This design was run with modified .lib files in place of the original ASAP7 PDK's. Gate delays, capacitances and power were changed (see the excerpt below), so these are not the results of the original ASAP7. The PDK's .lef, .gds and wire RC files are unchanged.

$ cat src/rtl/lsu_ctrl_mo_if.sv
// lsu_ctrl_mo_if: AGU/DTCM/write-back bus bundle; master = LSU control view, slave = environment view
interface lsu_ctrl_mo_if #(
  parameter int DW = 32,
  parameter int AW = 16,
  parameter int TW = 1
);
  logic          agu_cmd_valid;
  logic          agu_cmd_ready;
  logic          agu_cmd_read;
  logic [1:0]    agu_cmd_size;
  logic          agu_cmd_usign;
  logic [AW-1:0] agu_cmd_addr;
  logic [DW-1:0] agu_cmd_wdata;
  logic [TW-1:0] agu_cmd_itag;
  logic          agu_rsp_valid;
  logic          agu_rsp_ready;
  logic          dtcm_cmd_valid;
  logic          dtcm_cmd_ready;
  logic          dtcm_cmd_read;
  logic [AW-1:0] dtcm_cmd_addr;
  logic [DW-1:0] dtcm_cmd_wdata;
  logic [DW/8-1:0] dtcm_cmd_wmask;
  logic          dtcm_rsp_valid;
  logic          dtcm_rsp_ready;
  logic [DW-1:0] dtcm_rsp_rdata;
  logic          lsu_o_valid;
  logic          lsu_o_ready;
  logic [DW-1:0] lsu_o_wbck_data;
  logic [TW-1:0] lsu_o_wbck_itag;
  logic          lsu_o_excp_valid;
  logic [TW-1:0] lsu_o_excp_itag;
  modport master (
    input  agu_cmd_valid, agu_cmd_read, agu_cmd_size, agu_cmd_usign, agu_cmd_addr, agu_cmd_wdata, agu_cmd_itag,
    output agu_cmd_ready, agu_rsp_valid,
    input  agu_rsp_ready,
    output dtcm_cmd_valid, dtcm_cmd_read, dtcm_cmd_addr, dtcm_cmd_wdata, dtcm_cmd_wmask,
    input  dtcm_cmd_ready, dtcm_rsp_valid, dtcm_rsp_rdata,
    output dtcm_rsp_ready,
    output lsu_o_valid, lsu_o_wbck_data, lsu_o_wbck_itag, lsu_o_excp_valid, lsu_o_excp_itag,
    input  lsu_o_ready
  );
  modport slave (
    output agu_cmd_valid, agu_cmd_read, agu_cmd_size, agu_cmd_usign, agu_cmd_addr, agu_cmd_wdata, agu_cmd_itag,
    input  agu_cmd_ready, agu_rsp_valid,
    output agu_rsp_ready,
    input  dtcm_cmd_valid, dtcm_cmd_read, dtcm_cmd_addr, dtcm_cmd_wdata, dtcm_cmd_wmask,
    output dtcm_cmd_ready, dtcm_rsp_valid, dtcm_rsp_rdata,
    input  dtcm_rsp_ready,
    input  lsu_o_valid, lsu_o_wbck_data, lsu_o_wbck_itag, lsu_o_excp_valid, lsu_o_excp_itag,
    output lsu_o_ready
  );
endinterface

$ cat src/rtl/lsu_ctrl_mo.sv
// lsu_ctrl_mo: multi-outstanding LSU control (clk, rst_n, bus: master modport of lsu_ctrl_mo_if; misalign check under LSU_MISALIGN_CHK_EN)
module lsu_ctrl_mo #(
  parameter int DW   = 32,
  parameter int AW   = 16,
  parameter int TW   = 1,
  parameter int OUTS = 2
) (
  input logic clk,
  input logic rst_n,
  lsu_ctrl_mo_if.master bus
);
  localparam int PW = (OUTS > 1) ? $clog2(OUTS) : 1;
  localparam int CW = $clog2(OUTS + 1);
  typedef struct packed {
    logic [TW-1:0] itag;
    logic          read;
    logic [1:0]    size;
    logic          usign;
    logic [1:0]    lo;
  } ent_t;
  ent_t            fifo_q [OUTS];
  logic [PW-1:0]   rptr_q, rptr_d, wptr_q, wptr_d;
  logic [CW-1:0]   cnt_q, cnt_d;
  logic            full, empty, mis, push, pop, go;
  ent_t            head;
  logic [DW-1:0]   wdata_s, sh, ext;
  logic [DW/8-1:0] wmask_s;
  logic [1:0]      sz, lo;
  assign sz    = bus.agu_cmd_size;
  assign lo    = bus.agu_cmd_addr[1:0];
  assign full  = cnt_q == CW'(OUTS);
  assign empty = cnt_q == '0;
  assign head  = fifo_q[rptr_q];
`ifdef LSU_MISALIGN_CHK_EN
  logic          excp_q;
  logic [TW-1:0] excp_itag_q;
  assign mis = (sz == 2'd1 & lo[0]) | (sz[1] & lo != 2'd0);
  // misaligned commands wait for an empty FIFO so the exception stays in program order
  assign bus.agu_cmd_ready = mis ? empty : bus.dtcm_cmd_ready & ~full;
  always_ff @(posedge clk or negedge rst_n)
    if (!rst_n) begin
      excp_q      <= 1'b0;
      excp_itag_q <= '0;
    end else begin
      excp_q      <= bus.agu_cmd_valid & mis & empty;
      excp_itag_q <= bus.agu_cmd_itag;
    end
  assign bus.lsu_o_excp_valid = excp_q;
  assign bus.lsu_o_excp_itag  = excp_q ? excp_itag_q : '0;
`else
  assign mis = 1'b0;
  assign bus.agu_cmd_ready    = bus.dtcm_cmd_ready & ~full;
  assign bus.lsu_o_excp_valid = 1'b0;
  assign bus.lsu_o_excp_itag  = '0;
`endif
  assign bus.dtcm_cmd_valid = bus.agu_cmd_valid & ~full & ~mis;
  assign push = bus.agu_cmd_valid & bus.agu_cmd_ready & ~mis;
  assign go   = ~empty & bus.agu_rsp_ready & (~head.read | bus.lsu_o_ready);
  assign pop  = bus.dtcm_rsp_valid & go;
  always_comb begin
    wdata_s = sz == 2'd0 ? {4{bus.agu_cmd_wdata[7:0]}} : sz == 2'd1 ? {2{bus.agu_cmd_wdata[15:0]}} : bus.agu_cmd_wdata;
    wmask_s = bus.agu_cmd_read ? 4'b0000 : sz == 2'd0 ? 4'b0001 << lo : sz == 2'd1 ? 4'b0011 << {lo[1], 1'b0} : 4'hF;
    sh      = head.size == 2'd0 ? bus.dtcm_rsp_rdata >> {head.lo, 3'b000} :
              head.size == 2'd1 ? bus.dtcm_rsp_rdata >> {head.lo[1], 4'b0000} : bus.dtcm_rsp_rdata;
    ext     = head.size == 2'd0 ? {{24{~head.usign & sh[7]}}, sh[7:0]} :
              head.size == 2'd1 ? {{16{~head.usign & sh[15]}}, sh[15:0]} : sh;
    wptr_d  = push ? (wptr_q == PW'(OUTS - 1) ? '0 : wptr_q + 1'b1) : wptr_q;
    rptr_d  = pop ? (rptr_q == PW'(OUTS - 1) ? '0 : rptr_q + 1'b1) : rptr_q;
    cnt_d   = cnt_q + CW'(push) - CW'(pop);
  end
  // command data is gated so the bus reads as zero whenever no command is offered
  assign bus.dtcm_cmd_read   = bus.dtcm_cmd_valid & bus.agu_cmd_read;
  assign bus.dtcm_cmd_addr   = bus.dtcm_cmd_valid ? {bus.agu_cmd_addr[AW-1:2], 2'b00} : '0;
  assign bus.dtcm_cmd_wdata  = bus.dtcm_cmd_valid ? wdata_s : '0;
  assign bus.dtcm_cmd_wmask  = bus.dtcm_cmd_valid ? wmask_s : '0;
  assign bus.dtcm_rsp_ready  = go;
  assign bus.agu_rsp_valid   = pop;
  assign bus.lsu_o_valid     = pop & head.read;
  assign bus.lsu_o_wbck_data = bus.lsu_o_valid ? ext : '0;
  assign bus.lsu_o_wbck_itag = bus.lsu_o_valid ? head.itag : '0;
  always_ff @(posedge clk)
    if (push) fifo_q[wptr_q] <= '{bus.agu_cmd_itag, bus.agu_cmd_read, sz, bus.agu_cmd_usign, lo};
  always_ff @(posedge clk or negedge rst_n)
    if (!rst_n) begin
      rptr_q <= '0;
      wptr_q <= '0;
      cnt_q  <= '0;
    end else begin
      rptr_q <= rptr_d;
      wptr_q <= wptr_d;
      cnt_q  <= cnt_d;
    end
endmodule

$ cat src/flat_wrapper.sv
// flat-port wrapper written by rule: the top's interface ports become plain ports
module lsu_ctrl_mo_flat 
#(
  parameter int DW   = 32,
  parameter int AW   = 16,
  parameter int TW   = 1,
  parameter int OUTS = 2
)
  (clk, rst_n, bus_agu_cmd_valid, bus_agu_cmd_read, bus_agu_cmd_size, bus_agu_cmd_usign, bus_agu_cmd_addr, bus_agu_cmd_wdata, bus_agu_cmd_itag, bus_agu_cmd_ready, bus_agu_rsp_valid, bus_agu_rsp_ready, bus_dtcm_cmd_valid, bus_dtcm_cmd_read, bus_dtcm_cmd_addr, bus_dtcm_cmd_wdata, bus_dtcm_cmd_wmask, bus_dtcm_cmd_ready, bus_dtcm_rsp_valid, bus_dtcm_rsp_rdata, bus_dtcm_rsp_ready, bus_lsu_o_valid, bus_lsu_o_wbck_data, bus_lsu_o_wbck_itag, bus_lsu_o_excp_valid, bus_lsu_o_excp_itag, bus_lsu_o_ready);
  lsu_ctrl_mo_if #(.DW(DW), .AW(AW), .TW(TW)) bus_i ();
  input logic clk;
  input logic rst_n;
  input wire logic [$bits(bus_i.agu_cmd_valid)-1:0] bus_agu_cmd_valid;
  input wire logic [$bits(bus_i.agu_cmd_read)-1:0] bus_agu_cmd_read;
  input wire logic [$bits(bus_i.agu_cmd_size)-1:0] bus_agu_cmd_size;
  input wire logic [$bits(bus_i.agu_cmd_usign)-1:0] bus_agu_cmd_usign;
  input wire logic [$bits(bus_i.agu_cmd_addr)-1:0] bus_agu_cmd_addr;
  input wire logic [$bits(bus_i.agu_cmd_wdata)-1:0] bus_agu_cmd_wdata;
  input wire logic [$bits(bus_i.agu_cmd_itag)-1:0] bus_agu_cmd_itag;
  output wire logic [$bits(bus_i.agu_cmd_ready)-1:0] bus_agu_cmd_ready;
  output wire logic [$bits(bus_i.agu_rsp_valid)-1:0] bus_agu_rsp_valid;
  input wire logic [$bits(bus_i.agu_rsp_ready)-1:0] bus_agu_rsp_ready;
  output wire logic [$bits(bus_i.dtcm_cmd_valid)-1:0] bus_dtcm_cmd_valid;
  output wire logic [$bits(bus_i.dtcm_cmd_read)-1:0] bus_dtcm_cmd_read;
  output wire logic [$bits(bus_i.dtcm_cmd_addr)-1:0] bus_dtcm_cmd_addr;
  output wire logic [$bits(bus_i.dtcm_cmd_wdata)-1:0] bus_dtcm_cmd_wdata;
  output wire logic [$bits(bus_i.dtcm_cmd_wmask)-1:0] bus_dtcm_cmd_wmask;
  input wire logic [$bits(bus_i.dtcm_cmd_ready)-1:0] bus_dtcm_cmd_ready;
  input wire logic [$bits(bus_i.dtcm_rsp_valid)-1:0] bus_dtcm_rsp_valid;
  input wire logic [$bits(bus_i.dtcm_rsp_rdata)-1:0] bus_dtcm_rsp_rdata;
  output wire logic [$bits(bus_i.dtcm_rsp_ready)-1:0] bus_dtcm_rsp_ready;
  output wire logic [$bits(bus_i.lsu_o_valid)-1:0] bus_lsu_o_valid;
  output wire logic [$bits(bus_i.lsu_o_wbck_data)-1:0] bus_lsu_o_wbck_data;
  output wire logic [$bits(bus_i.lsu_o_wbck_itag)-1:0] bus_lsu_o_wbck_itag;
  output wire logic [$bits(bus_i.lsu_o_excp_valid)-1:0] bus_lsu_o_excp_valid;
  output wire logic [$bits(bus_i.lsu_o_excp_itag)-1:0] bus_lsu_o_excp_itag;
  input wire logic [$bits(bus_i.lsu_o_ready)-1:0] bus_lsu_o_ready;
  assign bus_i.agu_cmd_valid = bus_agu_cmd_valid;
  assign bus_i.agu_cmd_read = bus_agu_cmd_read;
  assign bus_i.agu_cmd_size = bus_agu_cmd_size;
  assign bus_i.agu_cmd_usign = bus_agu_cmd_usign;
  assign bus_i.agu_cmd_addr = bus_agu_cmd_addr;
  assign bus_i.agu_cmd_wdata = bus_agu_cmd_wdata;
  assign bus_i.agu_cmd_itag = bus_agu_cmd_itag;
  assign bus_agu_cmd_ready = bus_i.agu_cmd_ready;
  assign bus_agu_rsp_valid = bus_i.agu_rsp_valid;
  assign bus_i.agu_rsp_ready = bus_agu_rsp_ready;
  assign bus_dtcm_cmd_valid = bus_i.dtcm_cmd_valid;
  assign bus_dtcm_cmd_read = bus_i.dtcm_cmd_read;
  assign bus_dtcm_cmd_addr = bus_i.dtcm_cmd_addr;
  assign bus_dtcm_cmd_wdata = bus_i.dtcm_cmd_wdata;
  assign bus_dtcm_cmd_wmask = bus_i.dtcm_cmd_wmask;
  assign bus_i.dtcm_cmd_ready = bus_dtcm_cmd_ready;
  assign bus_i.dtcm_rsp_valid = bus_dtcm_rsp_valid;
  assign bus_i.dtcm_rsp_rdata = bus_dtcm_rsp_rdata;
  assign bus_dtcm_rsp_ready = bus_i.dtcm_rsp_ready;
  assign bus_lsu_o_valid = bus_i.lsu_o_valid;
  assign bus_lsu_o_wbck_data = bus_i.lsu_o_wbck_data;
  assign bus_lsu_o_wbck_itag = bus_i.lsu_o_wbck_itag;
  assign bus_lsu_o_excp_valid = bus_i.lsu_o_excp_valid;
  assign bus_lsu_o_excp_itag = bus_i.lsu_o_excp_itag;
  assign bus_i.lsu_o_ready = bus_lsu_o_ready;
  lsu_ctrl_mo #(.DW(DW), .AW(AW), .TW(TW), .OUTS(OUTS)) u_core (.clk(clk), .rst_n(rst_n), .bus(bus_i));
endmodule
$ cat config.mk
export PLATFORM = asap7
export DESIGN_NAME = lsu_ctrl_mo_flat
export DESIGN_NICKNAME = d
export VERILOG_FILES = /design/src/rtl/lsu_ctrl_mo_if.sv /design/src/rtl/lsu_ctrl_mo.sv /design/src/flat_wrapper.sv
export SDC_FILE = /design/constraint.sdc
export NUM_CORES = 1
export LEC_CHECK = 0
export BC_NLDM_LIB_FILES = /design/modified/asap7sc7p5t_AO_RVT_FF_nldm_211120.lib /design/modified/asap7sc7p5t_INVBUF_RVT_FF_nldm_220122.lib /design/modified/asap7sc7p5t_OA_RVT_FF_nldm_211120.lib /design/modified/asap7sc7p5t_SIMPLE_RVT_FF_nldm_211120.lib /design/modified/asap7sc7p5t_SEQ_RVT_FF_nldm_220123.lib
export BUFFER_PORTS_ARGS = -buffer_cell BUFx2_ASAP7_75t_R
export CORE_UTILIZATION = 37
export CORNER = BC
export CTS_CLUSTER_DIAMETER = 8
export DETAILED_ROUTE_END_ITERATION = 6
export GPL_TIMING_DRIVEN = 0
export PLACE_DENSITY = 0.68
export SLEW_MARGIN = 20
export SYNTH_ARGS = -nofsm -noshare
export SYNTH_HDL_FRONTEND = slang
export SYNTH_SLANG_ARGS = --single-unit
$ cat constraint.sdc
# times in ps, capacitances in fF
create_clock -name clk -period 272 [get_ports clk]
set_input_delay 27.2 -clock clk [delete_from_list [all_inputs] [get_ports clk]]
set_output_delay 27.2 -clock clk [all_outputs]
set_load 0.5 [all_outputs]
$ cat asap7_excerpts/config.mk
# From asap7/config.mk (excerpt)
# The design's config.mk overrides what is set with ?=.
export DONT_USE_CELLS          = *x1p*_ASAP7* *xp*_ASAP7*
export DONT_USE_CELLS          += SDF* ICG*
export MIN_ROUTING_LAYER       ?= M2
export MIN_CLK_ROUTING_LAYER   ?= M4
export MAX_ROUTING_LAYER       ?= M7
$ cat asap7_excerpts/tech.lef
# From asap7/lef/asap7_tech_1x_201209.lef (excerpt)
LAYER M2
  TYPE ROUTING ;
  DIRECTION HORIZONTAL ;
  WIDTH 0.018 ;
  PITCH 0.045 0.036 ;
END M2
LAYER M3
  TYPE ROUTING ;
  DIRECTION VERTICAL ;
  PITCH 0.036 ;
  WIDTH 0.018 ;
END M3
LAYER M4
  TYPE ROUTING ;
  DIRECTION HORIZONTAL ;
  PITCH 0.048 ;
  WIDTH 0.024 ;
END M4
LAYER M5
  TYPE ROUTING ;
  DIRECTION VERTICAL ;
  PITCH 0.048 ;
  WIDTH 0.024 ;
END M5
LAYER M6
  TYPE ROUTING ;
  DIRECTION HORIZONTAL ;
  PITCH 0.064 ;
  WIDTH 0.032 ;
END M6
LAYER M7
  TYPE ROUTING ;
  DIRECTION VERTICAL ;
  PITCH 0.064 ;
  WIDTH 0.032 ;
  TYPE ROUTING ;
  DIRECTION VERTICAL ;
END M7
# From asap7/lef/asap7sc7p5t_28_R_1x_220121a.lef (excerpt)
SITE asap7sc7p5t
  CLASS CORE ;
  SIZE 0.054 BY 0.270 ;
END asap7sc7p5t
$ cat asap7_excerpts/setRC.tcl
# From asap7/setRC.tcl (excerpt)
# kohm/um and fF/um, for estimates until the routed wires are extracted.
set_layer_rc -layer M2 -resistance 4.62311E-02 -capacitance 1.84542E-01
set_layer_rc -layer M3 -resistance 3.63251E-02 -capacitance 1.53955E-01
set_layer_rc -layer M4 -resistance 2.03083E-02 -capacitance 1.89434E-01
set_layer_rc -layer M5 -resistance 1.93005E-02 -capacitance 1.71593E-01
set_layer_rc -layer M6 -resistance 1.18619E-02 -capacitance 1.76146E-01
set_layer_rc -layer M7 -resistance 1.25311E-02 -capacitance 1.47030E-01
set_wire_rc -signal -resistance 3.23151E-02 -capacitance 1.73323E-01
set_wire_rc -clock -resistance 5.13971E-02 -capacitance 1.44549E-01
$ cat asap7_excerpts/modified/cells.lib
/* Modified .lib (not the original ASAP7 values) */
/* An excerpt, not the whole library; the values are the modified ones that the flow read. It holds,
   for a selection of cell families, the type with the most total area after synthesis of run 1. It
   also covers part of the worst setup path after synthesis of run 1. Delay tables are given for
   some arcs of that path, cut to the rows and columns near its slews and loads. Where several
   tables fit an arc's edges, the slowest sets its delay; tables that set no delay on this path are
   left out. Further tables are examples, with their first few index points only. All files have the
   units and conditions of the first. Everything else is left out. */
/* /design/modified/asap7sc7p5t_AO_RVT_FF_nldm_211120.lib (modified) */
library (asap7sc7p5t_AO_RVT_FF_nldm_211120) {
  delay_model : table_lookup;
  capacitive_load_unit (1,ff);
  leakage_power_unit : "1pW";
  time_unit : "1ps";
  voltage_unit : "1V";
  nom_voltage : 0.77;
  lu_table_template (delay_template_7x7_x1) {
    variable_1 : input_net_transition;
    variable_2 : total_output_net_capacitance;
  }
  power_lut_template (power_template_7x7_x1) {
    variable_1 : input_transition_time;
    variable_2 : total_output_net_capacitance;
  }
  cell (AO21x1_ASAP7_75t_R) {
    area : 0.08748;
    leakage_power () {
      value : 110.72;
    }
    pin (Y) {
      direction : output;
      function : "(A1 * A2) + (B)";
      timing () {
        related_pin : "A1";
        timing_sense : positive_unate;
        timing_type : combinational;
        cell_rise (delay_template_7x7_x1) {
          index_1 ("5, 10");
          index_2 ("0.72, 1.44, 2.88");
          values ( \
            "11.198, 13.2638, 16.9639", \
            "11.9953, 14.0645, 17.7597" \
          );
        }
      }
      internal_power () {
        related_pin : "B";
        when : "(!A1 * !A2)";
        rise_power (power_template_7x7_x1) {
          index_1 ("5, 10");
          index_2 ("0.72, 1.44, 2.88");
          values ( \
            "0.160686, 0.168246, 0.174801", \
            "0.152971, 0.159191, 0.165977" \
          );
        }
      }
    }
    pin (A1) {
      direction : input;
      capacitance : 0.527007;
      rise_capacitance : 0.527007;
      fall_capacitance : 0.519857;
    }
    pin (A2) {
      direction : input;
      capacitance : 0.539047;
      rise_capacitance : 0.539047;
      fall_capacitance : 0.538901;
    }
    pin (B) {
      direction : input;
      capacitance : 0.539294;
      rise_capacitance : 0.532795;
      fall_capacitance : 0.539294;
    }
  }
}
/* /design/modified/asap7sc7p5t_INVBUF_RVT_FF_nldm_220122.lib (modified) */
library (asap7sc7p5t_INVBUF_RVT_FF_nldm_211120) {
  lu_table_template (delay_template_7x7_x1) {
    variable_1 : input_net_transition;
    variable_2 : total_output_net_capacitance;
  }
  cell (BUFx2_ASAP7_75t_R) {
    area : 0.0729;
    leakage_power () {
      value : 94.8067;
    }
    pin (Y) {
      direction : output;
      function : "A";
    }
    pin (A) {
      direction : input;
      capacitance : 0.628976;
      rise_capacitance : 0.628976;
      fall_capacitance : 0.62861;
    }
  }
  cell (BUFx3_ASAP7_75t_R) {
    area : 0.08748;
    pin (Y) {
      direction : output;
      function : "A";
      timing () {
        related_pin : "A";
        timing_sense : positive_unate;
        timing_type : combinational;
        cell_rise (delay_template_7x7_x1) {
          index_1 ("5, 10");
          index_2 ("5.76, 11.52");
          values ( \
            "12.1264, 16.1124", \
            "13.2483, 17.2286" \
          );
        }
      }
    }
    pin (A) {
      direction : input;
      capacitance : 0.755929;
      rise_capacitance : 0.755769;
      fall_capacitance : 0.755929;
    }
  }
  cell (BUFx4f_ASAP7_75t_R) {
    area : 0.11664;
    pin (Y) {
      direction : output;
      function : "A";
      timing () {
        related_pin : "A";
        timing_sense : positive_unate;
        timing_type : combinational;
        cell_rise (delay_template_7x7_x1) {
          index_1 ("5, 10");
          index_2 ("5.76, 11.52");
          values ( \
            "11.0065, 14.0698", \
            "12.1282, 15.2141" \
          );
        }
      }
    }
    pin (A) {
      direction : input;
      capacitance : 1.18805;
      rise_capacitance : 1.18805;
      fall_capacitance : 1.18744;
    }
  }
  cell (BUFx6f_ASAP7_75t_R) {
    area : 0.1458;
    pin (Y) {
      direction : output;
      function : "A";
      timing () {
        related_pin : "A";
        timing_sense : positive_unate;
        timing_type : combinational;
        cell_fall (delay_template_7x7_x1) {
          index_1 ("10, 20, 40");
          index_2 ("23.04, 46.08");
          values ( \
            "16.9478, 23.8807", \
            "19.2333, 26.1846", \
            "22.785, 29.7606" \
          );
        }
      }
    }
    pin (A) {
      direction : input;
      capacitance : 1.45314;
      rise_capacitance : 1.45314;
      fall_capacitance : 1.44929;
    }
  }
  cell (INVx1_ASAP7_75t_R) {
    area : 0.04374;
    leakage_power () {
      value : 45.0104;
    }
    pin (Y) {
      direction : output;
      function : "!A";
      timing () {
        related_pin : "A";
        timing_sense : negative_unate;
        timing_type : combinational;
        cell_rise (delay_template_7x7_x1) {
          index_1 ("5, 10");
          index_2 ("0.72, 1.44");
          values ( \
            "4.11845, 5.68443", \
            "5.29046, 7.01793" \
          );
        }
      }
    }
    pin (A) {
      direction : input;
      capacitance : 0.806785;
      rise_capacitance : 0.80674;
      fall_capacitance : 0.806785;
    }
  }
}
/* /design/modified/asap7sc7p5t_OA_RVT_FF_nldm_211120.lib (modified) */
library (asap7sc7p5t_OA_RVT_FF_nldm_211120) {
  lu_table_template (delay_template_7x7_x1) {
    variable_1 : input_net_transition;
    variable_2 : total_output_net_capacitance;
  }
  power_lut_template (power_template_7x7_x1) {
    variable_1 : input_transition_time;
    variable_2 : total_output_net_capacitance;
  }
  cell (OA21x2_ASAP7_75t_R) {
    area : 0.10206;
    leakage_power () {
      value : 116.025;
    }
    pin (Y) {
      direction : output;
      function : "(A1 * B) + (A2 * B)";
      internal_power () {
        related_pin : "B";
        when : "(!A1 * A2)";
        rise_power (power_template_7x7_x1) {
          index_1 ("5, 10");
          index_2 ("1.44, 2.88");
          values ( \
            "0.422301, 0.441844", \
            "0.410826, 0.429072" \
          );
        }
      }
    }
    pin (A1) {
      direction : input;
      capacitance : 0.624541;
      rise_capacitance : 0.616221;
      fall_capacitance : 0.624541;
    }
    pin (A2) {
      direction : input;
      capacitance : 0.654975;
      rise_capacitance : 0.654975;
      fall_capacitance : 0.654905;
    }
    pin (B) {
      direction : input;
      capacitance : 0.642684;
      rise_capacitance : 0.642684;
      fall_capacitance : 0.635545;
    }
  }
  cell (OA22x2_ASAP7_75t_R) {
    area : 0.1458;
    pin (Y) {
      direction : output;
      function : "(A1 * B1) + (A1 * B2) + (A2 * B1) + (A2 * B2)";
      timing () {
        related_pin : "A2";
        timing_sense : positive_unate;
        timing_type : combinational;
        when : "(!A1 * B1 * !B2)";
        cell_rise (delay_template_7x7_x1) {
          index_1 ("5, 10, 20, 40");
          index_2 ("1.44, 2.88, 5.76");
          values ( \
            "17.7546, 20.5598, 25.3719", \
            "19.3783, 22.1337, 26.9515", \
            "22.4135, 25.2054, 29.9673", \
            "26.9536, 29.8068, 34.6639" \
          );
        }
      }
    }
    pin (A1) {
      direction : input;
      capacitance : 0.616922;
      rise_capacitance : 0.609201;
      fall_capacitance : 0.616922;
    }
    pin (A2) {
      direction : input;
      capacitance : 0.656087;
      rise_capacitance : 0.655781;
      fall_capacitance : 0.656087;
    }
    pin (B1) {
      direction : input;
      capacitance : 0.568835;
      rise_capacitance : 0.568835;
      fall_capacitance : 0.568487;
    }
    pin (B2) {
      direction : input;
      capacitance : 0.624388;
      rise_capacitance : 0.624388;
      fall_capacitance : 0.617737;
    }
  }
}
/* /design/modified/asap7sc7p5t_SIMPLE_RVT_FF_nldm_211120.lib (modified) */
library (asap7sc7p5t_SIMPLE_RVT_FF_nldm_250407) {
  lu_table_template (delay_template_7x7) {
    variable_1 : input_net_transition;
    variable_2 : total_output_net_capacitance;
  }
  power_lut_template (power_template_7x7) {
    variable_1 : input_transition_time;
    variable_2 : total_output_net_capacitance;
  }
  cell (AND2x2_ASAP7_75t_R) {
    area : 0.08748;
    cell_leakage_power : 110.581;
    leakage_power () {
      value : 110.581;
    }
    pin (Y) {
      direction : output;
      function : "(A * B)";
      timing () {
        related_pin : "A";
        timing_sense : positive_unate;
        timing_type : combinational;
        cell_rise (delay_template_7x7) {
          index_1 ("5, 10, 20");
          index_2 ("1.44, 2.88");
          values ( \
            "9.52887, 11.1605", \
            "10.1649, 11.795", \
            "11.3, 12.9387" \
          );
        }
      }
      internal_power () {
        related_pin : "B";
        rise_power (power_template_7x7) {
          index_1 ("5, 10, 20");
          index_2 ("1.44, 2.88");
          values ( \
            "1.0048, 1.03836", \
            "0.989611, 1.01894", \
            "0.97049, 0.988631" \
          );
        }
      }
    }
    pin (A) {
      direction : input;
      capacitance : 0.718219;
      rise_capacitance : 0.718219;
      fall_capacitance : 0.70388;
    }
    pin (B) {
      direction : input;
      capacitance : 0.732804;
      rise_capacitance : 0.731697;
      fall_capacitance : 0.732804;
    }
  }
  cell (NAND2x2_ASAP7_75t_R) {
    area : 0.1458;
    pin (Y) {
      direction : output;
      function : "(!A) + (!B)";
      timing () {
        related_pin : "B";
        timing_sense : negative_unate;
        timing_type : combinational;
        cell_fall (delay_template_7x7) {
          index_1 ("10, 20");
          index_2 ("2.88, 5.76, 11.52");
          values ( \
            "8.26963, 11.3359, 17.283", \
            "10.2089, 14.1239, 20.3801" \
          );
        }
      }
    }
    pin (A) {
      direction : input;
      capacitance : 1.86819;
      rise_capacitance : 1.86819;
      fall_capacitance : 1.81221;
    }
    pin (B) {
      direction : input;
      capacitance : 1.97737;
      rise_capacitance : 1.97398;
      fall_capacitance : 1.97737;
    }
  }
  cell (NAND3x2_ASAP7_75t_R) {
    area : 0.2916;
    cell_leakage_power : 235.791;
    leakage_power () {
      value : 235.791;
    }
    pin (Y) {
      direction : output;
      function : "(!A) + (!B) + (!C)";
      timing () {
        related_pin : "B";
        timing_sense : negative_unate;
        timing_type : combinational;
        cell_rise (delay_template_7x7) {
          index_1 ("5, 10, 20");
          index_2 ("1.44, 2.88");
          values ( \
            "9.56676, 11.6785", \
            "11.1341, 13.2503", \
            "14.2508, 16.61" \
          );
        }
      }
    }
    pin (A) {
      direction : input;
      capacitance : 2.57308;
      rise_capacitance : 2.56405;
      fall_capacitance : 2.57308;
    }
    pin (B) {
      direction : input;
      capacitance : 2.51064;
      rise_capacitance : 2.51064;
      fall_capacitance : 2.43074;
    }
    pin (C) {
      direction : input;
      capacitance : 2.3294;
      rise_capacitance : 2.3294;
      fall_capacitance : 2.24283;
    }
  }
  cell (NOR2x1_ASAP7_75t_R) {
    area : 0.08748;
    cell_leakage_power : 70.1855;
    leakage_power () {
      value : 70.1855;
    }
    pin (Y) {
      direction : output;
      function : "(!A * !B)";
      timing () {
        related_pin : "A";
        timing_sense : negative_unate;
        timing_type : combinational;
        cell_rise (delay_template_7x7) {
          index_1 ("5, 10");
          index_2 ("0.72, 1.44");
          values ( \
            "7.82545, 10.0042", \
            "9.23107, 11.4793" \
          );
        }
      }
    }
    pin (A) {
      direction : input;
      capacitance : 1.03497;
      rise_capacitance : 1.00011;
      fall_capacitance : 1.03497;
    }
    pin (B) {
      direction : input;
      capacitance : 1.04898;
      rise_capacitance : 1.04898;
      fall_capacitance : 1.04712;
    }
  }
  cell (OR2x2_ASAP7_75t_R) {
    area : 0.08748;
    cell_leakage_power : 171.946;
    leakage_power () {
      value : 171.946;
    }
    pin (Y) {
      direction : output;
      function : "(A) + (B)";
      timing () {
        related_pin : "A";
        timing_sense : positive_unate;
        timing_type : combinational;
        cell_rise (delay_template_7x7) {
          index_1 ("5, 10");
          index_2 ("1.44, 2.88, 5.76");
          values ( \
            "16.5691, 19.3012, 24.1177", \
            "18.3795, 21.1046, 25.9299" \
          );
        }
      }
    }
    pin (A) {
      direction : input;
      capacitance : 0.488001;
      rise_capacitance : 0.477284;
      fall_capacitance : 0.488001;
    }
    pin (B) {
      direction : input;
      capacitance : 0.486236;
      rise_capacitance : 0.486236;
      fall_capacitance : 0.48575;
    }
  }
  cell (TIEHIx1_ASAP7_75t_R) {
    area : 0.04374;
    cell_leakage_power : 1.31457;
    leakage_power () {
      value : 1.31457;
    }
    pin (H) {
      direction : output;
      function : "1";
    }
  }
  cell (XNOR2x2_ASAP7_75t_R) {
    area : 0.16038;
    cell_leakage_power : 182.151;
    leakage_power () {
      value : 182.151;
    }
    pin (Y) {
      direction : output;
      function : "(A * B) + (!A * !B)";
      timing () {
        related_pin : "A";
        timing_sense : non_unate;
        timing_type : combinational;
        cell_rise (delay_template_7x7) {
          index_1 ("5, 10");
          index_2 ("1.44, 2.88, 5.76");
          values ( \
            "16.5882, 18.4022, 21.6588", \
            "17.5126, 19.3308, 22.5842" \
          );
        }
      }
    }
    pin (A) {
      direction : input;
      capacitance : 0.930726;
      rise_capacitance : 0.925214;
      fall_capacitance : 0.930726;
    }
    pin (B) {
      direction : input;
      capacitance : 0.872332;
      rise_capacitance : 0.872332;
      fall_capacitance : 0.789667;
    }
  }
}
/* /design/modified/asap7sc7p5t_SEQ_RVT_FF_nldm_220123.lib (modified) */
library (asap7sc7p5t_SEQ_RVT_FF_nldm_220123) {
  lu_table_template (delay_template_7x7) {
    variable_1 : input_net_transition;
    variable_2 : total_output_net_capacitance;
  }
  cell (DFFASRHQNx1_ASAP7_75t_R) {
    area : 0.37908;
    pin (QN) {
      direction : output;
      function : "IQN";
      timing () {
        related_pin : "CLK";
        timing_sense : non_unate;
        timing_type : rising_edge;
        cell_fall (delay_template_7x7) {
          index_1 ("5, 10");
          index_2 ("2.88, 5.76, 11.52");
          values ( \
            "43.9512, 53.0065, 67.6102", \
            "45.3968, 54.4494, 69.0525" \
          );
        }
      }
    }
    pin (CLK) {
      direction : input;
      capacitance : 0.623908;
      rise_capacitance : 0.623908;
      fall_capacitance : 0.623668;
    }
    pin (D) {
      direction : input;
      capacitance : 0.773052;
      rise_capacitance : 0.773052;
      fall_capacitance : 0.769434;
    }
    pin (RESETN) {
      direction : input;
      capacitance : 0.995607;
      rise_capacitance : 0.995607;
      fall_capacitance : 0.992376;
    }
    pin (SETN) {
      direction : input;
      capacitance : 1.44393;
      rise_capacitance : 1.44102;
      fall_capacitance : 1.44393;
    }
    ff (IQN,IQNN) {
      clear : "!SETN";
      clocked_on : "CLK";
      next_state : "!D";
      preset : "!RESETN";
    }
  }
  cell (DFFHQNx1_ASAP7_75t_R) {
    area : 0.2916;
    leakage_power () {
      value : 140.149;
    }
    pin (QN) {
      direction : output;
      function : "IQN";
    }
    pin (CLK) {
      direction : input;
      capacitance : 0.647292;
      rise_capacitance : 0.641637;
      fall_capacitance : 0.647292;
    }
    pin (D) {
      direction : input;
      capacitance : 0.770474;
      rise_capacitance : 0.770474;
      fall_capacitance : 0.767877;
    }
    ff (IQN,IQNN) {
      clocked_on : "CLK";
      next_state : "!D";
    }
  }
}
The following results are with the modified .lib, not the original.
* Word level (Yosys, flattened, before mapping) *
Memories as Yosys holds them, arrays and structs flattened.
Cells that the tools add are included.

word-level totals
  flip-flop bits (word level) = 4
  bits in writable memories = 14
  input bits = 92
  memories = 1

memory list
  memory         words  bits a word  rd ports  clocked after memory_dff  write ports  RTL line           text
  u_core.fifo_q  2      7            1         0                         1            lsu_ctrl_mo.sv:21  ent_t fifo_q [OUTS];

cells by class
  $add $sub $neg = 4
  equality and inequality tests = 3
  shift operators = 4
  mux-type cells = 18
  bitwise operators = 15
  reduce and logical (&&, ||, !) cells = 3

operators by type and width
  kind                                                                   number
  32-bit 2-to-1 mux                                                      8
  32-bit by 5-bit right shift with 32-bit output                         2
  16-bit 2-to-1 mux                                                      1
  4-bit 2-to-1 mux                                                       4
  1-bit AND                                                              10
  2-bit logical NOT                                                      3
  1-bit 2-to-1 mux                                                       5
  2-bit by 1-bit equality test with 1-bit output, second input constant  2
  1-bit NOT                                                              4
  1-bit by 2-bit left shift with 4-bit output, first input constant      1
  2-bit by 2-bit left shift with 4-bit output, first input constant      1
  1-bit adder, second input constant                                     2
  2-bit by 1-bit adder with 2-bit output                                 1
  2-bit equality test, second input constant                             1
  2-bit by 1-bit subtractor with 2-bit output                            1
  1-bit bitwise OR                                                       1

* Logic depth before layout (Yosys ltp) *
Gate-level depths: netlist of run 1.
An unclocked memory read counts as a cell.

  depth after elaboration = 8
  depth in mapped cells = 9
  depth with buffers taken out = 6

* Least setup slack after synthesis of run 1 *
Ideal clock, no wire load.

  path type = register to output
  start = register u_core.rptr_q
  end = output port bus_lsu_o_wbck_data[16]
  arrival = 201.3 ps
  slack = 43.5 ps
  stages on the path, launching flop included = 10
  path through = DFFASRHQNx1 NAND2x1 OA21x2 BUFx4f OA22x2 OA211x2 BUFx3 NAND2x2 BUFx6f NAND3x2

on the way
  cells in the longest elaborated chain, start to end = 8

RTL lines
  element                                                                                                                  RTL line                              text
  start, declared                                                                                                          lsu_ctrl_mo.sv:22                     logic [PW-1:0] rptr_q, rptr_d, wptr_q, wptr_d;
  start signal, assigned                                                                                                   lsu_ctrl_mo.sv:89                     rptr_q <= rptr_d;
  memory 2 x 7 bit (*)                                                                                                     n/a
  32-bit by 5-bit right shift with 32-bit output / 2-bit by 1-bit equality test with 1-bit output (equally long branches)  lsu_ctrl_mo.sv:64, lsu_ctrl_mo.sv:66
  32-bit 2-to-1 mux                                                                                                        lsu_ctrl_mo.sv:64                     head.size == 2'd1 ? bus.dtcm_rsp_rdata >> {head.lo[1], 4'b0000} : bus.dtcm_rsp_rdata;
  32-bit 2-to-1 mux                                                                                                        lsu_ctrl_mo.sv:63                     sh = head.size == 2'd0 ? bus.dtcm_rsp_rdata >> {head.lo, 3'b000} :
  1-bit AND                                                                                                                lsu_ctrl_mo.sv:66                     head.size == 2'd1 ? {{16{~head.usign & sh[15]}}, sh[15:0]} : sh;
  32-bit 2-to-1 mux                                                                                                        lsu_ctrl_mo.sv:66
  32-bit 2-to-1 mux                                                                                                        lsu_ctrl_mo.sv:65                     ext = head.size == 2'd0 ? {{24{~head.usign & sh[7]}}, sh[7:0]} :
  32-bit 2-to-1 mux (*)                                                                                                    lsu_ctrl_mo.sv:79                     assign bus.lsu_o_wbck_data = bus.lsu_o_valid ? ext : '0;
  end, declared                                                                                                            flat_wrapper.sv:33                    output wire logic [$bits(bus_i.lsu_o_wbck_data)-1:0] bus_lsu_o_wbck_data;

Mark *: on every way between the ends. The rest lies on a longest branch, timed or not.

* Final worst setup path of run 1 *
  start = register u_core.rptr_q
  end = output port bus_lsu_o_wbck_data[25]

The elaborated chain is that of the path after synthesis.

* The excerpt's cells in the synthesized netlist of run 1 *
cells by type
  library cell                   number  area (sq um)
  AND2x2                         89      7.786
  AO21x1                         57      4.986
  OA21x2                         41      4.184
  DFFHQNx1                       14      4.082
  NAND3x2                        10      2.916
  BUFx2                          25      1.822
  DFFASRHQNx1                    4       1.516
  NOR2x1                         14      1.225
  OR2x2                          9       0.787
  INVx1                          15      0.656
  XNOR2x2                        4       0.642
  BUFx6f                         4       0.583
  NAND2x2                        3       0.437
  OA22x2                         3       0.437
  BUFx4f                         2       0.233
  BUFx3                          1       0.087
  TIEHIx1                        1       0.044
  types not in the excerpt (18)  94      10.323
  total                          390     42.749

* Cell delays on the worst setup path before layout of run 1 *
Ideal clock, no wire load.

launch
  path type = register to output
  clock arrival at the launching flip-flop = 0.0 ps

arc by arc
  library cell  arc        transitions   input slew (ps)  load (fF)  cell delay (ps)  arrival at the output (ps)
  DFFASRHQNx1   CLK to QN  rise to fall  0.0              4.59       47.9             47.9
  NAND2x1       B to Y     fall to rise  32.9             2.49       19.6             67.5
  OA21x2        B to Y     rise to rise  24.2             1.19       21.0             88.4
  BUFx4f        A to Y     rise to rise  9.5              6.91       12.6             101.1
  OA22x2        A2 to Y    rise to rise  10.1             1.11       18.8             119.8
  OA211x2       A2 to Y    rise to rise  8.6              0.76       20.2             140.1
  BUFx3         A to Y     rise to rise  9.2              6.90       13.9             153.9
  NAND2x2       B to Y     rise to fall  12.7             8.54       15.0             168.9
  BUFx6f        A to Y     fall to fall  23.2             24.31      20.2             189.1
  NAND3x2       B to Y     fall to rise  18.3             0.50       12.2             201.3

at the end point
  arrival = 201.3 ps
  data required time = 244.8 ps
  slack = 43.5 ps

The following results are with the modified .lib, not the original.
==> results of run 1 <==
critical path: stages (launching register included):
cell and delay, ps:
DFFASRHQNx1 37, BUFx3 14, INVx2 10, OA211x2 32, OA22x2 22, OA211x2 24
BUFx3 15, NAND2x2 12, BUFx10 17, NAND3x2 8, BUFx2 11
path summary, 6_finish.rpt:
| kind | start | endpoint | slack [ps] |
|---|---|---|---|
| min | rst_n | u_core.rptr_q | 6 |
| min in group clk | bus_agu_cmd_itag | u_core.fifo_q[1][6] | 9 |
| min reg2reg | u_core.fifo_q[0][6] | u_core.fifo_q[0][6] | 48 |
| max in group asynchronous | rst_n | u_core.wptr_q | 255 |
| max | u_core.rptr_q | bus_lsu_o_wbck_data[25] | 8 |
| max reg2reg | u_core.cnt_q[1] | u_core.fifo_q[1][4] | 76 |
what timing repair did:
action | 4_1_cts | 5_1_grt
setup buffers | 3 | 2
gates resized for setup | 2 | 2
endpoints found under the hold margin | 4 | 0
pin swaps | 2 | 0
gates cloned | 0 | 0
hold buffers | 2 | 0
setup endpoints to repair | 10 | 9
cell usage after synthesis (all sizes together):
cell,number,area share
AND2,89,0.18
AO21,58,0.12
OA21,41,0.098
BUF,32,0.064
OA211,27,0.074
NAND2,26,0.057
NAND3,17,0.094
INV,16,0.017
DFFHQN,14,0.095
NOR2,14,0.029
OR2,9,0.018
OR3,8,0.016
AND3,7,0.014
AO22,4,0.013
AOI21,4,0.011
DFFASRHQN,4,0.035
OAI21,4,0.011
XNOR2,4,0.015
OA22,3,0.010
AOI211,2,0.0082
AND4,1,0.0024
AO221,1,0.0034
AO222,1,0.0041
AO32,1,0.0027
NOR3,1,0.0038
TIEHI,1,0.0010
TIELO,1,0.0010
cells by family after synthesis:
kind of cell / count (synthesis) / share of synthesized area
DFF: 18 / 0.131
and+or+nand+nor: 172 / 0.418
other: 2 / 0.00205
buffers and inverters: 48 / 0.0805
AOI/OAI and AO/OA: 146 / 0.354
xor gates and xnor gates: 4 / 0.0150
cell usage in the layout (no fill, tap or decap), types with 8 or more instances in the layout:
| cell type | n |
|---|---|
| OA211x2 | 27 |
| NOR2x1 | 14 |
| OA21x2 | 41 |
| OR2x2 | 9 |
| NAND2x1 | 22 |
| BUFx2 | 206 |
| DFFHQNx1 | 13 |
| AO21x1 | 56 |
| AND2x2 | 89 |
| INVx1 | 15 |
| OR3x1 | 8 |
| NAND3x2 | 10 |
state kept, by name, indices dropped and copies added, names as in the netlist:
signal / count
u_core.fifo_q: 14
u_core.rptr_q: 1
u_core.wptr_q: 1
u_core.cnt_q: 2
power by group through the flow:
stage | sequential [W] | combinational [W] | clock [W]
after floorplan | 0.000261 | 0.00113 | 0
after global placement | 0.000267 | 0.00137 | 0
after detailed placement | 0.000268 | 0.00137 | 0
after CTS | 0.000261 | 0.00139 | 0.000108
after global routing | 0.000263 | 0.00146 | 0.000111
final | 0.000259 | 0.00141 | 0.000108
area by class of cell:
type | count | area [um2]
buffer | 31 | 2.71
clock buffer | 4 | 0.423
fill | 648 | 53.1
inverter | 16 | 0.714
multi-input combinational | 322 | 33.7
sequential | 18 | 5.61
tap | 78 | 2.27
tie | 8 | 0.350
timing repair buffer | 187 | 13.7
metrics by stage:
stage / util / worst slack (ps)
after floorplan: - / 43.5
after global placement: 0.519 / 17.7
after detailed placement: 0.519 / 16.1
after CTS: 0.527 / 7.18
after global routing: 0.528 / 0.908
final: 0.528 / 8.21
per-layer routing:
metal,up-vias,GRT usage,wire length (um)
M7,-,0,0
M6,0,0,0
M5,0,0.0236,52
M4,63,0.0466,186
M3,322,0.183,575
M2,2236,0.200,465
M1,1717,-,-
==> out/qor.csv, run 1 <==
stage;metric;value;unit
outcome;status;completed;
power;Peak supply drop;0.0106;V
clock_tree;H-tree depth;1;
global_route;first-pass GRT wire length;2040;um
power;Pwr Density;29900;nW/um2
logic_synthesis;synth unique cells;35;
global_route;largest net degree at the start of global routing;11;
power;Leak;46.3;nW
cells_and_area;share of cells above drive strength 1;0.708;
clock_tree;clk sinks;18;
clock_tree;Clock Tree Buf Depth;2;
global_route;vias in the first global route;4329;
critical_path;WP data arrival;237;ps
power;part of the power in registers;0.146;
cells_and_area;NumNets Final;679;
floorplan;die area;163;um2
sta;Hold WS;5.71;ps
clock_tree;CTS tree;built;
clock_tree;Root Buffer;BUFx4;
power;NetSw;0.000562;W
route;drt drc;0;
sta;hold violation count in the final report;0;
route;DRT iter0 DRCs;39;
placement;# placed instances;654;
cells_and_area;Layout Cells excl Fill;664;
critical_path;Crit path required time;245;ps
floorplan;Core Rows;39;
route;via count;4338;
clock_tree;Clock Pin Slew Worst Setup and Hold Paths;14;ps
worst_hold_path;worst min-delay path class;input port to asynchronous set/reset pin;
logic_synthesis;Synth Cell Area;42.7;um2
clock_tree;total CTS buffers;3;
sta;Setup violations, final;0;
floorplan;core area;113;um2
logic_synthesis;synthesis warning total;1;
floorplan;I/O pin count;185;
placement;Placed Area;58.4;um2
route;Vias/cell;6.53;
global_route;GRT overflow;0;
critical_path;R2R depth;6;
sta;Tmin final;264;ps
route;total routed wirelength;1280;um
cells_and_area;n_diodes;0;
critical_path;CP Capture Type;primary output;
floorplan;Starting Density;0.380;
floorplan;Die Ht;12.7;um
power;clock power share;0.061;
power;Gate power share;0.793;
logic_synthesis;post-synthesis sequential area ratio;0.131;
placement;dpl hpwl;1090;um
floorplan;die width;12.7;um
sta;clock skew;1.98;ps
sta;RSZ-0062 raised after global routing;false;
sta;Setup Total Neg Slack;0;ps
run;maxcap violations;0;
critical_path;Critical Path Source Type;flop;
sta;Tcrit/Tclk final;0.970;
sta;worst slew pin tran;52.8;ps
route;Final ANT Viol Nets;0;
global_route;Global Route Usage Sum;0.0927;
cells_and_area;design area;59.5;um2
route;TritonRoute pass-1 iters;4;
power;Pint;0.00122;W
critical_path;CP Max Fanout;10;
cells_and_area;synthesis-to-finish area growth;39.2;%
sta;Slew headroom;0.835;
clock_tree;Clock Latency Late Sink;29;ps
logic_synthesis;Yosys reg bits;18;
sta;fmax;3790;MHz
logic_synthesis;Cells after Synth;390;
power;Tot Pwr;0.00178;W
placement;port bufs;180;
sta;count of pins over their slew limit;0;
critical_path;WS Path Type;flop to primary output;
placement;RePlAce Congestion;0.561;
logic_synthesis;Synth Area per Inst;0.110;um2
power;Sw Share;0.316;
route;drt wl/cell;1.93;um
(Power assumes the default switching activity.)
==> run 2: changes to the inputs <==
--- a/config.mk
+++ b/config.mk
@@ -13,6 +13,7 @@
 export DETAILED_ROUTE_END_ITERATION = 6
 export GPL_TIMING_DRIVEN = 0
 export PLACE_DENSITY = 0.68
+export RECOVER_POWER = 100
 export SLEW_MARGIN = 20
 export SYNTH_ARGS = -nofsm -noshare
 export SYNTH_HDL_FRONTEND = slang
The following results are with the modified .lib, not the original.
==> out/qor.csv, run 2 (synthesized netlist as in run 1, its figures left out) <==
stage;metric;value;unit;change
outcome;status;completed;;unchanged
critical_path;family with the most delay on the worst path;compound AO/OA/AOI/OAI gates;;unchanged
route;drt drc;0;;unchanged
clock_tree;CTS tree;built;;unchanged
power;Leak;46.2;nW;was 46.3 nW
sta;Tmin final;263;ps;was 264 ps
cells_and_area;NumNets Final;679;;unchanged
route;TritonRoute pass-1 iters;2;;was 4
cells_and_area;final core utilization;0.528;;about the same
critical_path;CP max stage delay;37;ps;about the same
route;total routed wirelength;1280;um;about the same
sta;Tcrit/Tclk final;0.967;;was 0.970
route;DRT iter0 DRCs;37;;was 39
clock_tree;Clock Pin Slew Worst Setup and Hold Paths;14;ps;about the same
clock_tree;Clock Tree Buf Depth;2;;unchanged
cells_and_area;most frequent cells in the layout;BUFx2 (206), AND2x2 (89), AO21x1 (56);;unchanged
floorplan;Die Ht;12.7;um;unchanged
power;Peak supply drop;0.0105;V;was 0.0106 V
floorplan;die width;12.7;um;unchanged
cells_and_area;Reg with most FFs;u_core.fifo_q;;unchanged
placement;dpl hpwl;1090;um;unchanged
cells_and_area;sequential cell area;5.61;um2;unchanged
floorplan;core area;113;um2;unchanged
cells_and_area;biggest regs;u_core.fifo_q: 14 flops, u_core.cnt_q: 2 flops;;unchanged
sta;hold violation count in the final report;0;;unchanged
clock_tree;Root Buffer;BUFx4;;unchanged
global_route;Global Route Usage Sum;0.0927;;unchanged
sta;RSZ-0062 raised after global routing;false;;unchanged
power;Tot Pwr;0.00177;W;was 0.00178 W
run;maxcap violations;0;;unchanged
sta;fmax;3800;MHz;was 3790 MHz
cells_and_area;synthesis-to-finish area growth;39.0;%;was 39.2%
cells_and_area;Largest register FFs;14;;unchanged
cells_and_area;Multi-input gate area;33.6;um2;was 33.7 um2
cells_and_area;design area;59.4;um2;was 59.5 um2
cells_and_area;FILL cells;649;;was 648
sta;clock skew;1.64;ps;was 1.98 ps
cells_and_area;n_diodes;0;;unchanged
critical_path;CP Max Fanout;10;;unchanged
sta;worst slew pin tran;52.7;ps;was 52.8 ps
global_route;vias in the first global route;4329;;unchanged
clock_tree;H-tree depth;1;;unchanged
floorplan;die area;163;um2;unchanged
critical_path;CP Capture Type;primary output;;unchanged
global_route;largest net degree at the start of global routing;11;;unchanged
global_route;first-pass GRT wire length;2040;um;unchanged
placement;port bufs;180;;unchanged
sta;Setup Total Neg Slack;0;ps;unchanged
power;Pwr Density;29800;nW/um2;was 29900 nW/um2
sta;Slew headroom;0.835;;about the same
placement;Placed Area;58.4;um2;unchanged
route;drt wl/cell;1.92;um;was 1.93 um
route;via count;4331;;was 4338
critical_path;Critical Path Source Type;flop;;unchanged
critical_path;CP max stage cell;DFFASRHQNx1;;unchanged
global_route;GRT overflow;0;;unchanged
critical_path;WP data arrival;236;ps;was 237 ps
cells_and_area;share of cells above drive strength 1;0.706;;was 0.708
floorplan;Starting Density;0.380;;unchanged
route;Final ANT Viol Nets;0;;unchanged
critical_path;WS Path Type;flop to primary output;;unchanged
floorplan;Core Rows;39;;unchanged
clock_tree;total CTS buffers;3;;unchanged
sta;Setup violations, final;0;;unchanged
cells_and_area;most common cell after layout, fill and taps aside;BUFx2;;unchanged
clock_tree;clk sinks;18;;unchanged
worst_hold_path;worst min-delay path class;input port to asynchronous set/reset pin;;unchanged
placement;RePlAce Congestion;0.561;;unchanged
critical_path;Buf/Inv on CP;5;;unchanged
route;Vias/cell;6.52;;was 6.53
critical_path;Critical Path, Cell by Cell;BUFx3, INVx2, OA211x2, OA22x2, OA211x2, BUFx3, NAND2x2, BUFx10, NAND3x2, BUFx2;;unchanged
clock_tree;Clock Latency Late Sink;29;ps;about the same
sta;count of pins over their slew limit;0;;unchanged
critical_path;Crit path required time;245;ps;about the same
floorplan;I/O pin count;185;;unchanged
==> run 2: final timing paths <==
check / start / endpoint / slack [ps] / cells past startpoint
setup reg to reg: u_core.cnt_q[1] / u_core.fifo_q[1][4] / 77 / 6
max in group asynchronous: rst_n / u_core.cnt_q[1] / 255 / 3
hold / removal: rst_n / u_core.rptr_q / 6 / 3
hold reg to reg: u_core.fifo_q[1][2] / u_core.fifo_q[1][2] / 48 / 2
setup / recovery: u_core.rptr_q / bus_lsu_o_wbck_data[25] / 9 / 10
min in group clk: bus_agu_cmd_itag / u_core.fifo_q[1][6] / 9 / 2
==> run 2: report_power, final <==
group          internal (W)  total [W]  leakage, nW  switching (W)
logic              0.000938    0.00141         43.4       0.000470
clock network     0.0000697   0.000107        0.344      0.0000376
registers          0.000207   0.000258         2.47      0.0000507
==> run 2: final cells by class <==
class                      count  share of cell area
multi-input combinational    322               0.566
timing repair buffer         187               0.231
sequential                    18              0.0945
buffer                        31              0.0456
tap                           78              0.0383
inverter                      16              0.0120
clock buffer                   4             0.00711
tie                            8             0.00589
==> run 2: per-layer routing <==
metal,GRT usage,wire (um),part of all wire,vias up
M7,0,0,0,-
M6,0,0,0,0
M5,0.0236,52,0.041,0
M4,0.0466,188,0.15,63
M3,0.183,572,0.45,324
M2,0.200,462,0.36,2227
M1,-,-,-,1717
==> run 2: worst reg2reg max path, stage delays in order, from the launching register on <==
cell and delay, ps:
DFFASRHQNx1 57, OA21x2 38, NAND2x1 21, NOR2x1 25
BUFx2 24, NOR2x1 11, AO21x1 12
==> run 2: timing repair <==
item                                   in CTS  in global routing
endpoints found under the hold margin       4                  0
setup endpoints to repair                  10                  9
pin swaps                                   2                  0
hold buffers                                2                  0
resized for setup                           2                  2
setup buffers                               3                  2
==> run 2: metrics by stage <==
step	hold slack (ps)	instances	setup slack, ps
after global routing	5.66	664	0.673
final	5.95	664	8.93
after detailed placement	22.9	654	16.1
after CTS	5.66	663	7.18
after global placement	22.9	654	17.7
after floorplan	11.3	396	43.5
==> run 3: changes to the inputs <==
--- a/config.mk
+++ b/config.mk
@@ -12,7 +12,7 @@
 export CTS_CLUSTER_DIAMETER = 8
 export DETAILED_ROUTE_END_ITERATION = 6
 export GPL_TIMING_DRIVEN = 0
-export PLACE_DENSITY = 0.68
+export PLACE_DENSITY = 0.77
 export RECOVER_POWER = 100
 export SLEW_MARGIN = 20
 export SYNTH_ARGS = -nofsm -noshare
The following results are with the modified .lib, not the original.
==> out/qor.csv, run 3 (synthesized netlist as in run 1, its figures left out) <==
stage;metric;value;unit;change
global_route;largest net degree at the start of global routing;11;;unchanged
route;drt drc;0;;unchanged
global_route;GRT overflow;0;;unchanged
cells_and_area;Largest register FFs;14;;unchanged
placement;port bufs;180;;unchanged
critical_path;CP most frequent cell;BUFx2;;
critical_path;CP max stage delay;38;ps;was 37 ps
route;M4 routed WL;212;um;was 188 um
placement;RePlAce Congestion;0.579;;was 0.561
route;M2 wire length;438;um;was 462 um
sta;worst slew pin tran;55.6;ps;was 52.7 ps
global_route;Global Route Usage Sum;0.0909;;was 0.0927
power;Pwr Density;30100;nW/um2;was 29800 nW/um2
floorplan;I/O pin count;185;;unchanged
cells_and_area;Reg with most FFs;u_core.fifo_q;;unchanged
clock_tree;CTS tree;built;;unchanged
sta;RSZ-0062 raised after global routing;false;;unchanged
sta;Tcrit/Tclk final;0.976;;was 0.967
critical_path;Critical Path Source Type;flop;;unchanged
clock_tree;Root Buffer;BUFx4;;unchanged
sta;clock skew;1.39;ps;was 1.64 ps
cells_and_area;design area;59.5;um2;was 59.4 um2
route;Final ANT Viol Nets;0;;unchanged
clock_tree;Clock Pin Slew Worst Setup and Hold Paths;13;ps;was 14 ps
clock_tree;H-tree depth;1;;unchanged
critical_path;Critical Path, Cell by Cell;BUFx3, BUFx6f, NAND2x1, OA21x2, BUFx2, NAND3x1, OA22x2, OA211x2, BUFx2;;was BUFx3, INVx2, OA211x2, OA22x2, OA211x2, BUFx3, NAND2x2, BUFx10, NAND3x2, BUFx2
power;Leak;46.1;nW;was 46.2 nW
floorplan;die area;163;um2;unchanged
sta;Slew headroom;0.826;;was 0.835
cells_and_area;NumNets Final;681;;was 679
floorplan;Die Ht;12.7;um;unchanged
floorplan;core area;113;um2;unchanged
route;Top Layer Used;M5;;unchanged
outcome;status;completed;;unchanged
sta;count of pins over their slew limit;0;;unchanged
critical_path;R2R depth;9;;was 6
critical_path;WP data arrival;238;ps;was 236 ps
placement;dpl hpwl;1090;um;about the same
route;via count;4293;;was 4331
clock_tree;clk sinks;18;;unchanged
cells_and_area;synthesis-to-finish area growth;39.2;%;was 39.0%
placement;Placed Area;58.4;um2;unchanged
critical_path;CP Max Fanout;10;;unchanged
cells_and_area;n_diodes;0;;unchanged
sta;Setup violations, final;0;;unchanged
route;drt wl/cell;1.90;um;was 1.92 um
critical_path;Critical R2R Launch;u_core.rptr_q;;was u_core.cnt_q[1]
global_route;vias in the first global route;4240;;was 4329
critical_path;register-to-register setup slack;78;ps;was 77 ps
critical_path;Crit path required time;245;ps;about the same
cells_and_area;final core utilization;0.528;;about the same
power;Peak supply drop;0.0113;V;was 0.0105 V
critical_path;CP Capture Type;primary output;;unchanged
route;total routed wirelength;1270;um;was 1280 um
critical_path;CP max stage cell;DFFASRHQNx1;;unchanged
worst_hold_path;worst min-delay path class;input port to asynchronous set/reset pin;;unchanged
sta;Setup Total Neg Slack;0;ps;unchanged
floorplan;Core Rows;39;;unchanged
sta;hold violation count in the final report;0;;unchanged
clock_tree;total CTS buffers;3;;unchanged
clock_tree;Clock Tree Buf Depth;2;;unchanged
floorplan;Starting Density;0.380;;unchanged
route;Vias/cell;6.45;;was 6.52
critical_path;reg2reg end;u_core.cnt_q[1];;was u_core.fifo_q[1][4]
sta;fmax;3770;MHz;was 3800 MHz
floorplan;die width;12.7;um;unchanged
critical_path;WS Path Type;flop to primary output;;unchanged
run;maxcap violations;0;;unchanged
cells_and_area;most common cell after layout, fill and taps aside;BUFx2;;unchanged
route;TritonRoute pass-1 iters;4;;was 2
clock_tree;Clock Latency Late Sink;29;ps;about the same
route;WL M3;562;um;was 572 um
route;DRT iter0 DRCs;59;;was 37
cells_and_area;biggest regs;u_core.fifo_q: 14 flops, u_core.cnt_q: 2 flops;;unchanged
power;Tot Pwr;0.00179;W;was 0.00177 W
global_route;first-pass GRT wire length;1990;um;was 2040 um
cells_and_area;most frequent cells in the layout;BUFx2 (206), AND2x2 (89), AO21x1 (57);;was BUFx2 (206), AND2x2 (89), AO21x1 (56)
cells_and_area;share of cells above drive strength 1;0.704;;was 0.706
sta;Tmin final;265;ps;was 263 ps
## run 3: cell count changes in the layout (fill, tap and decap cells not counted), sizes merged
cell  previous run  this run
BUF            222       224
## run 3: how the worst max path moves through the flow
stage	endpoint	slack [ps]	from	cells after the start
final	bus_lsu_o_wbck_data[4]	7	u_core.rptr_q	9
after global routing	bus_lsu_o_wbck_data[22]	1	u_core.rptr_q	11
after CTS	bus_lsu_o_wbck_data[17]	8	u_core.fifo_q[1][0]	10
after detailed placement	bus_lsu_o_wbck_data[17]	17	u_core.rptr_q	10
after global placement	bus_lsu_o_wbck_data[25]	18	u_core.rptr_q	10
after floorplan	bus_lsu_o_wbck_data[16]	43	u_core.rptr_q	9
## run 3: layout make-up
class	instances	area [um2]
clock buffer	4	0.452
sequential	18	5.61
fill	594	53.1
tap	78	2.27
tie	8	0.350
buffer	31	2.65
timing repair buffer	189	13.9
multi-input combinational	322	33.6
inverter	16	0.714
## run 3: what timing repair did
action,4_1_cts,5_1_grt
gates resized for setup,2,0
hold buffers,2,0
endpoints found under the setup margin,10,3
setup buffers,3,4
hold endpoints to repair,4,0
pin swaps,2,0
## run 3: routing by layer
metal / up-vias / track usage
M1: 1722 / -
M2: 2162 / 0.193
M3: 343 / 0.177
M4: 66 / 0.0539
M5: 0 / 0.0223
M6: 0 / 0
M7: - / 0
## run 3: critical path, delay by kind of cell, from the launching register on
kind,cells,cell delay (ps)
AND/OR/NAND/NOR,2,36
AO/OA/AOI/OAI,3,78
buffers and inverters,4,54
flip-flops,1,38
## run 3: metrics by stage
stage	hold slack [ps]	std cells	setup WS, ps
3_5_place_dp	23.3	654	16.9
6_report	6.66	666	6.65
3_3_place_gp	22.6	654	18.4
5_1_grt	6.48	666	1.33
4_1_cts	5.87	663	7.96
2_1_floorplan	11.3	396	43.5
## run 3: report_power, final
part / switching, W / internal (W)
Sequential: 0.0000502 / 0.000207
Clock: 0.0000368 / 0.0000772
Combinational: 0.000473 / 0.000947
